--- src/rtl/bf_tape_memory.sv ---
// Brainfuck data tape: pointer-addressed cell array with SET/ADD/move commands,
// optional pointer wrap-around and a full-tape clear sweep shared with reset init.
module bf_tape_memory #(
    parameter int unsigned CELL_WIDTH = 8,
    parameter int unsigned DEPTH      = 64,
    parameter int unsigned ADDR_WIDTH = 6,
    parameter bit          WRAP       = 1'b0
) (
    input  logic                  working_clock,
    input  logic                  reset_n,
    input  logic                  cmd_valid,
    input  logic [2:0]            cmd_op,
    input  logic [CELL_WIDTH-1:0] cmd_data,
    output logic                  cmd_ready,
    output logic [CELL_WIDTH-1:0] ptr_value,
    output logic [ADDR_WIDTH-1:0] ptr_address,
    output logic                  ptr_is_zero,
    output logic                  range_error
);

    typedef enum logic [1:0] {StInit, StIdle, StClear} state_e;

    typedef enum logic [2:0] {
        OpNop      = 3'd0,
        OpSet      = 3'd1,
        OpAdd      = 3'd2,
        OpMovr     = 3'd3,
        OpMovl     = 3'd4,
        OpRollback = 3'd5,
        OpClear    = 3'd6,
        OpRsvd     = 3'd7
    } op_e;

    // Wide enough that address + step never overflows before range checking.
    localparam int unsigned            TW       = ADDR_WIDTH + CELL_WIDTH + 1;
    localparam logic [TW-1:0]          DepthExt = TW'(DEPTH);
    localparam logic [ADDR_WIDTH-1:0]  LastAddr = ADDR_WIDTH'(DEPTH - 1);

    state_e                  state_q, state_d;
    logic                    ready_q, ready_d;
    logic                    err_q, err_d;
    logic [ADDR_WIDTH-1:0]   addr_q, addr_d;
    logic [ADDR_WIDTH-1:0]   sweep_q, sweep_d;

    logic [CELL_WIDTH-1:0]   mem_q [DEPTH];
    logic                    mem_we;
    logic [ADDR_WIDTH-1:0]   mem_waddr;
    logic [CELL_WIDTH-1:0]   mem_wdata;

    logic [TW-1:0]           addr_ext, step_ext, right_sum, left_diff;
    logic [TW-1:0]           step_mod, wrap_right, wrap_left;
    logic                    right_oob, left_oob;
    logic                    accept;

    assign addr_ext   = TW'(addr_q);
    assign step_ext   = TW'(cmd_data);
    assign right_sum  = addr_ext + step_ext;
    assign left_diff  = addr_ext - step_ext;
    assign step_mod   = step_ext % DepthExt;
    assign wrap_right = right_sum % DepthExt;
    assign wrap_left  = (addr_ext + DepthExt - step_mod) % DepthExt;
    assign right_oob  = right_sum >= DepthExt;
    assign left_oob   = step_ext > addr_ext;

    assign accept = cmd_valid && ready_q;

    always_comb begin
        state_d   = state_q;
        ready_d   = ready_q;
        err_d     = 1'b0;
        addr_d    = addr_q;
        sweep_d   = sweep_q;
        mem_we    = 1'b0;
        mem_waddr = addr_q;
        mem_wdata = cmd_data;

        case (state_q)
            StInit, StClear: begin
                mem_we    = 1'b1;
                mem_waddr = sweep_q;
                mem_wdata = '0;
                sweep_d   = sweep_q + 1'b1;
                if (sweep_q == LastAddr) begin
                    state_d = StIdle;
                    ready_d = 1'b1;
                    sweep_d = '0;
                end
            end
            StIdle: begin
                if (accept) begin
                    case (op_e'(cmd_op))
                        OpSet: mem_we = 1'b1;
                        OpAdd: begin
                            mem_we    = 1'b1;
                            mem_wdata = mem_q[addr_q] + cmd_data;
                        end
                        OpMovr: begin
                            if (WRAP) begin
                                addr_d = ADDR_WIDTH'(wrap_right);
                            end else if (right_oob) begin
                                addr_d = LastAddr;
                                err_d  = 1'b1;
                            end else begin
                                addr_d = ADDR_WIDTH'(right_sum);
                            end
                        end
                        OpMovl: begin
                            if (WRAP) begin
                                addr_d = ADDR_WIDTH'(wrap_left);
                            end else if (left_oob) begin
                                addr_d = '0;
                                err_d  = 1'b1;
                            end else begin
                                addr_d = ADDR_WIDTH'(left_diff);
                            end
                        end
                        OpRollback: addr_d = '0;
                        OpClear: begin
                            state_d = StClear;
                            ready_d = 1'b0;
                            addr_d  = '0;
                            sweep_d = '0;
                        end
                        OpRsvd: err_d = 1'b1;
                        default: ;
                    endcase
                end
            end
            default: begin
                state_d = StInit;
                ready_d = 1'b0;
                sweep_d = '0;
            end
        endcase
    end

    always_ff @(posedge working_clock or negedge reset_n) begin
        if (!reset_n) begin
            state_q <= StInit;
            ready_q <= 1'b0;
            err_q   <= 1'b0;
            addr_q  <= '0;
            sweep_q <= '0;
        end else begin
            state_q <= state_d;
            ready_q <= ready_d;
            err_q   <= err_d;
            addr_q  <= addr_d;
            sweep_q <= sweep_d;
        end
    end

    // Cell storage has no reset; the init sweep defines its contents.
    always_ff @(posedge working_clock) begin
        if (mem_we) begin
            mem_q[mem_waddr] <= mem_wdata;
        end
    end

    assign cmd_ready   = ready_q;
    assign ptr_address = addr_q;
    assign ptr_value   = mem_q[addr_q];
    assign ptr_is_zero = (ptr_value == '0);
    assign range_error = err_q;

endmodule

--- config.mk ---
export PLATFORM = ihp-sg13g2
export DESIGN_NAME = bf_tape_memory
export DESIGN_NICKNAME = d
export VERILOG_FILES = /design/src/rtl/bf_tape_memory.sv
export SDC_FILE = /design/constraint.sdc
export NUM_CORES = 1
export LEC_CHECK = 0
export ABC_AREA = 1
export BUFFER_PORTS_ARGS = -buffer_cell sg13g2_buf_4
export CORE_MARGIN = 20
export CORE_UTILIZATION = 58
export DETAILED_ROUTE_END_ITERATION = 6
export GPL_ROUTABILITY_DRIVEN = 1
export GPL_TIMING_DRIVEN = 1
export MAX_ROUTING_LAYER = Metal4
export PLACE_DENSITY = 0.75
export SLEW_MARGIN = 0
export SYNTH_ARGS = -nofsm -noshare
export SYNTH_HDL_FRONTEND = slang
export SYNTH_SLANG_ARGS = --single-unit
--- constraint.sdc ---
create_clock -name working_clock -period 2.5 [get_ports working_clock]
set_input_delay 0 -clock working_clock [delete_from_list [all_inputs] [get_ports working_clock]]
set_output_delay 0 -clock working_clock [all_outputs]
set_load 0.1 [all_outputs]
==> metrics.txt, run 1 <==
pwr/cell area=between 500 and 600 nW/um2; Well Taps=0; Worst path max stage delay=around 220 ps; worst-case reg-to-reg path depth=28; vias in the first global route=between 20000 and 25000; Finished Core Util=about three quarters; Layout area overhead=25.57%; overall routing resource usage=a little under a fifth; initial antenna violation count=0; final HPWL from detailed placement=slightly below 90 mm; distinct cell type count of the synthesized netlist=35; Final period util=113.2%; first-pass GRT wire length=about 180 mm; Max Root-Sink Buffers=3; Critical Path End Type=register; Initial Util=between 50% and 60%; total grt overflow=0; top-area cell type share of the netlist area=50.22%; clk slew on worst S/H paths=30 ps; Top FF cell, synth=dfrbpq_1; clk_skew=around 13 ps; Crit Path Max Fanout=8; drt pass-1 iters=5; Clk pwr share=a little under a quarter; Pleak=1988 nW; reg2reg end=mem_q[21][7]; NetSw=roughly 11 mW; Worst Setup EP=mem_q[21][7]; most frequent cells in the layout=523 x dfrbpq_1, 512 x tiehi, 454 x nand2_1; Syn Area/Cell=16.29 um2; switching share of power=between 30% and 40%; Routability Congestion=just under 0.7; critical path data arrival time=3050 ps; Final Critical Period=2830 ps; htree depth=4; total power draw=approximately 36 mW; maximum number of pins on one net before global-route repair=17; num ports=31; fin area=~65000 um2; most used cell, CP=nand2_2; cts bufs inserted=83; Int Power=25.24 mW; DRT iter0 DRCs=roughly 1700; class of the worst hold path=primary input to register; failing checks=max-fanout violations, negative setup slack; row count=78; max-fanout violation count=1; worst skew pair latency=roughly 340 ps; most common cell after layout, fill and taps aside=dfrbpq_1; Layout Nets=just over 4000; height of the die=337.7 um; setup ws final=-330.3 ps; peak supply drop=13880 uV; TritonCTS sink count=527; vias per inst=approximately 6.1; Sequential Power Share=around two fifths; cell count after synthesis=about 3200; ANT nets after route=0; final hold vios=0; vias=between 20000 and 30000; sequential area share after synthesis=roughly half; core footprint=between 80000 and 90000 um2; worst path required time=2720 ps; CTS tree=done; DRT Wirelength=around 120 mm; Max-Cap Viols=0; CTS root buf=buf_16; reg-to-reg setup timing slack=-330 ps; Die W=around 340 um; wire per inst=roughly 29 um; synthesized flop and latch total=about 530; share of layout cells above drive strength 1=roughly 14%; status=complete, but fails checks; number of port buffers=30; area leader, netlist=dfrbpq_1; Worst Max-Slew Pin Slew=419.9 ps; Worst path top cell family by delay=simple AND/OR/NAND/NOR gates; Relative slew margins=approximately 83%; CP Buf/Inv Count=8; ant diodes=0; Synth Warn #=1; CP Launch Type=register; worst hold slack=about 59 ps; crit path kind=register to register; crit path launch=ptr_address[2]; synth top area cells=dfrbpq_1 50%, o21ai_1 7.7%, nand2_1 7.0%; die area=around 110000 um2; Achievable Freq=~350 MHz; fill cell count=about 3600; synthesized area=~51000 um2; placed cell areas=57680 um2; Reg-to-Reg Start=ptr_address[2]; RSZ-0062 raised after global routing=yes; critical path depth in cells=28; Comb pwr share=35.8%; DRC errors left=0; setup slack at placement=-682.7 ps; final setup vio count=between 300 and 400; Critical Path Slowest Stage Cell=dfrbpq_2; count of pins over their slew limit=0
-- cells in the mapped netlist, drive strengths merged, types with 8 or more instances --
cell and instances:
dfrbpq 527, nand2 513, o21ai 437, buf 291, a21oi 284, inv 284
nand3 269, nor2 221, mux2 192, a22oi 31, nand2b 26, nor3 20
a221oi 10, nand3b 10, nand4 8, xnor2 8
-- stage by stage --
stage,TNS (ps),instances
finish,-62500,4147
global route,-114950,4147
CTS,-26830,4113
detailed placement,-153590,3980
global placement,-75480,3977
floorplan,-17420,3668
-- power groups by stage --
stage / sequential, mW / combinational, mW / clock [mW]
floorplan: 15.0 / 7.98 / 0
global placement: 14.9 / 11.2 / 0
detailed placement: 15.0 / 11.5 / 0
CTS: 14.9 / 12.1 / 8.33
global route: 15.1 / 13.9 / 8.63
finish: 14.9 / 13.0 / 8.32
-- sequential cells by signal, summed over array words and instances, names as in the netlist --
| signal | cells |
|---|---|
| state_q | 2 |
| range_error | 1 |
| mem_q | 512 |
| sweep_q | 6 |
| ptr_address | 6 |
-- worst min path at each step --
stage	start	to	slack [ps]	cells past startpoint
2_1_floorplan	reset_n	ptr_address[1]	100	0
3_3_place_gp	reset_n	range_error	260	1
3_5_place_dp	reset_n	range_error	260	1
4_1_cts	cmd_op[0]	sweep_q[0]	1	5
5_1_grt	cmd_op[0]	sweep_q[0]	20	5
6_report	cmd_op[0]	sweep_q[0]	60	5
-- cell type report --
class / count / area (um2) / area share [%]
Clock buffer: 97 / 4400 / 6.815
Inverter: 284 / 1615 / 2.501
Multi-Input combinational cell: 2054 / 19780 / 30.64
Sequential cell: 527 / 25820 / 40.00
Tie cell: 512 / 3716 / 5.756
Timing Repair Buffer: 672 / 9217 / 14.28
Clock inverter: 1 / 5.443 / 0.008431
-- per-layer routing --
layer | wire, um | part of all wire [%] | vias up | track usage [%]
Metal3 | 48970 | 41 | 1353 | 20.11
Metal2 | 59400 | 50 | 11730 | 33.17
Metal1 | - | - | 12330 | -
Metal5 | 0 | 0 | - | -
Metal4 | 9958 | 8.4 | 0 | 1.430
-- worst reg2reg max path, delay by kind of cell, from the launching register on --
kind	cells	stage delay, ps
and+or+nand+nor	15	1250
buffers and inverters	8	710
AOI/OAI and AO/OA	5	510
DFF	1	220
-- repair_timing --
item / in CTS / in global routing
hold buffers: 5 / 0
setup buffers: 34 / 38
hold endpoints to repair: 12 / 0
resized for setup: 93 / 119
setup endpoints to repair: 455 / 516
pin swaps: 38 / 53
-- cells by family after synthesis --
family | after synthesis | share of synthesized area [%]
simple gates | 1079 | 16.96
compound gates | 769 | 13.86
buf+inv | 575 | 11.77
flops | 527 | 50.22
mux | 192 | 6.776
xor+xnor | 14 | 0.3953
other cells | 1 | 0.01412
Note: power is estimated with default switching activity, not from simulation.
==> run 2: changes to the inputs <==
SKIP_LAST_GASP = 1   (was not set)
==> run 2 against run 1 <==
Effect of this change:
- setup slack better by 27 ps
- non-clock buffer count down 3
- largest power group unchanged
- the run still ends with max-fanout violations, negative setup slack unresolved
- final cell count about the same
- register-to-register slack better by 30 ps
- maximum frequency up 0.96%
- hold slack worse by 2.3 ps
==> metrics.txt, run 2 (same netlist as run 1, synthesis figures left out) <==
status=complete, but fails checks; failing checks=max-fanout violations, negative setup slack; NetSw=11.04 mW (+0.13%); ANT nets after route=0 (unchanged); DRT Wirelength=118.5 mm (+0.14%); ant diodes=0 (unchanged); cts bufs inserted=83 (unchanged); final setup vio count=312 (-11%); Layout Nets=4145 (-0.072%); Layout area overhead=25.65% (about the same); Max Root-Sink Buffers=3 (unchanged); Hold EP=sweep_q[0]; setup ws final=-303.4 ps (+26.87 ps); placed cell areas=57680 um2 (unchanged); final HPWL from detailed placement=87.32 mm (unchanged); Well Taps=0 (unchanged); die area=114100 um2 (unchanged); final hold vios=0 (unchanged); wire per inst=28.59 um (+0.22%); crit path kind=register to register; initial antenna violation count=0 (unchanged); clk_skew=17.58 ps (+4.198 ps); CP Launch Type=register; critical path data arrival time=3030 ps (-20 ps); vias=25280 (-0.53%); hold path start=cmd_op[0]; height of the die=337.7 um (unchanged); most frequent cells in the layout=523 x dfrbpq_1, 512 x tiehi, 452 x nand2_1; peak supply drop=13880 uV (about the same); worst skew pair latency=350 ps (about the same); reg2reg end=mem_q[21][7]; RSZ-0062 raised after global routing=yes; Initial Util=58.69% (unchanged); Die W=337.7 um (unchanged); row count=78 (unchanged); setup slack at placement=-682.7 ps (unchanged); Reg-to-Reg Start=ptr_address[2]; Clk pwr share=23.0% (about the same); Achievable Freq=356.7 MHz (+0.96%); maximum number of pins on one net before global-route repair=17 (unchanged); fin area=64600 um2 (about the same); vias per inst=6.100 (-0.46%); worst-case reg-to-reg path depth=28 (unchanged); Pleak=1988 nW (about the same); total grt overflow=0 (unchanged); Routability Congestion=0.6749 (unchanged); share of layout cells above drive strength 1=13.90% (about the same); TritonCTS sink count=527 (unchanged); count of pins over their slew limit=0 (unchanged); Worst Hold Depth=5 (unchanged); Worst path max stage delay=210 ps (about the same); class of the worst hold path=primary input to register; pwr/cell area=561.5 nW/um2 (about the same); Int Power=25.23 mW (about the same); Final Critical Period=2803 ps (-26.87 ps); CTS root buf=buf_16; DRC errors left=0 (unchanged); worst path required time=2720 ps (about the same); Largest register FFs=512 (unchanged); switching share of power=30.44% (+0.034 points); number of port buffers=30 (unchanged); max-fanout violation count=1 (unchanged); fill cell count=3617 (-0.22%); Critical Path Slowest Stage Cell=dfrbpq_2; num ports=31 (unchanged); most common cell after layout, fill and taps aside=dfrbpq_1; core footprint=87600 um2 (unchanged); Worst Max-Slew Pin Slew=421.8 ps (+1.919 ps); Final period util=112.1% (-1.1 points); Max-Cap Viols=0 (unchanged); vias in the first global route=24780 (-0.028%); DRT iter0 DRCs=1851 (+7.7%); htree depth=4 (unchanged); Crit Path Max Fanout=8 (unchanged); CTS tree=done; Comb pwr share=35.8% (about the same); Critical Path End Type=register; first-pass GRT wire length=177.8 mm (about the same); clk slew on worst S/H paths=30 ps (about the same); Sequential Power Share=41.2% (about the same); most flop-heavy register=mem_q; reg-to-reg setup timing slack=-300 ps (+30 ps); overall routing resource usage=18.38% (about the same); drt pass-1 iters=5 (unchanged); Finished Core Util=73.74% (about the same); Relative slew margins=83.18% (about the same)
[run 2: cell types whose count changed in the layout (fill, tap and decap cells not counted), sizes merged]
cell / delta
buf: -3
[run 2: critical path, delay by kind of cell, from the launching register on]
family,cells,cell delay (ps)
compound gates,3,270
flops,1,210
simple gates,18,1480
buf+inv,7,730
[run 2: layout make-up]
| class | count | area [um2] | area share, % |
|---|---|---|---|
| Tie cell | 512 | 3716 | 5.752 |
| Clock inverter | 1 | 5.443 | 0.008426 |
| Sequential cell | 527 | 25820 | 39.98 |
| Timing Repair Buffer | 669 | 9250 | 14.32 |
| Clock buffer | 97 | 4400 | 6.811 |
| Inverter | 284 | 1615 | 2.500 |
| Multi-Input combinational cell | 2054 | 19790 | 30.63 |
[run 2: metal layers]
| metal | wire length (um) | share of wire, % | track usage, % |
|---|---|---|---|
| Metal5 | 0 | 0 | - |
| Metal4 | 9559 | 8.1 | 1.418 |
| Metal3 | 48980 | 41 | 20.11 |
| Metal2 | 59960 | 51 | 33.19 |
[run 2: metrics by stage]
| step | setup TNS, ps | cells | hold WS [ps] | power [mW] |
|---|---|---|---|---|
| 6_report | -50080 | 4144 | 57.16 | 36.27 |
| 5_1_grt | -104030 | 4144 | 20.40 | 37.63 |
| 4_1_cts | -27290 | 4113 | 0.9726 | 35.36 |
| 3_5_place_dp | -153590 | 3980 | 260.7 | 26.53 |
| 3_3_place_gp | -75480 | 3977 | 259.0 | 26.17 |
| 2_1_floorplan | -17420 | 3668 | 97.01 | 22.94 |
[run 2: how the worst max path moves through the flow]
stage / from / end / slack [ps] / cells after the start
6_report: ptr_address[2] / mem_q[21][7] / -300 / 28
5_1_grt: ptr_address[0] / mem_q[45][7] / -460 / 28
4_1_cts: ptr_address[2] / mem_q[45][7] / -200 / 27
3_5_place_dp: ptr_address[0] / mem_q[48][5] / -680 / 24
3_3_place_gp: ptr_address[0] / mem_q[52][5] / -420 / 23
2_1_floorplan: ptr_address[2] / mem_q[5][7] / -180 / 24
[run 2: power by group through the flow]
stage | sequential, mW | combinational [mW] | clock, mW
floorplan | 15.0 | 7.98 | 0
global placement | 14.9 | 11.2 | 0
detailed placement | 15.0 | 11.5 | 0
CTS | 14.9 | 12.1 | 8.33
global route | 15.1 | 13.9 | 8.63
finish | 14.9 | 13.0 | 8.33
[run 2: repair_timing]
action	4_1_cts	5_1_grt
hold endpoints to repair	12	0
resized for setup	87	128
setup buffers	34	35
hold buffers	5	0
endpoints found under the setup margin	455	515
pin swaps	37	53
gates cloned	0	0
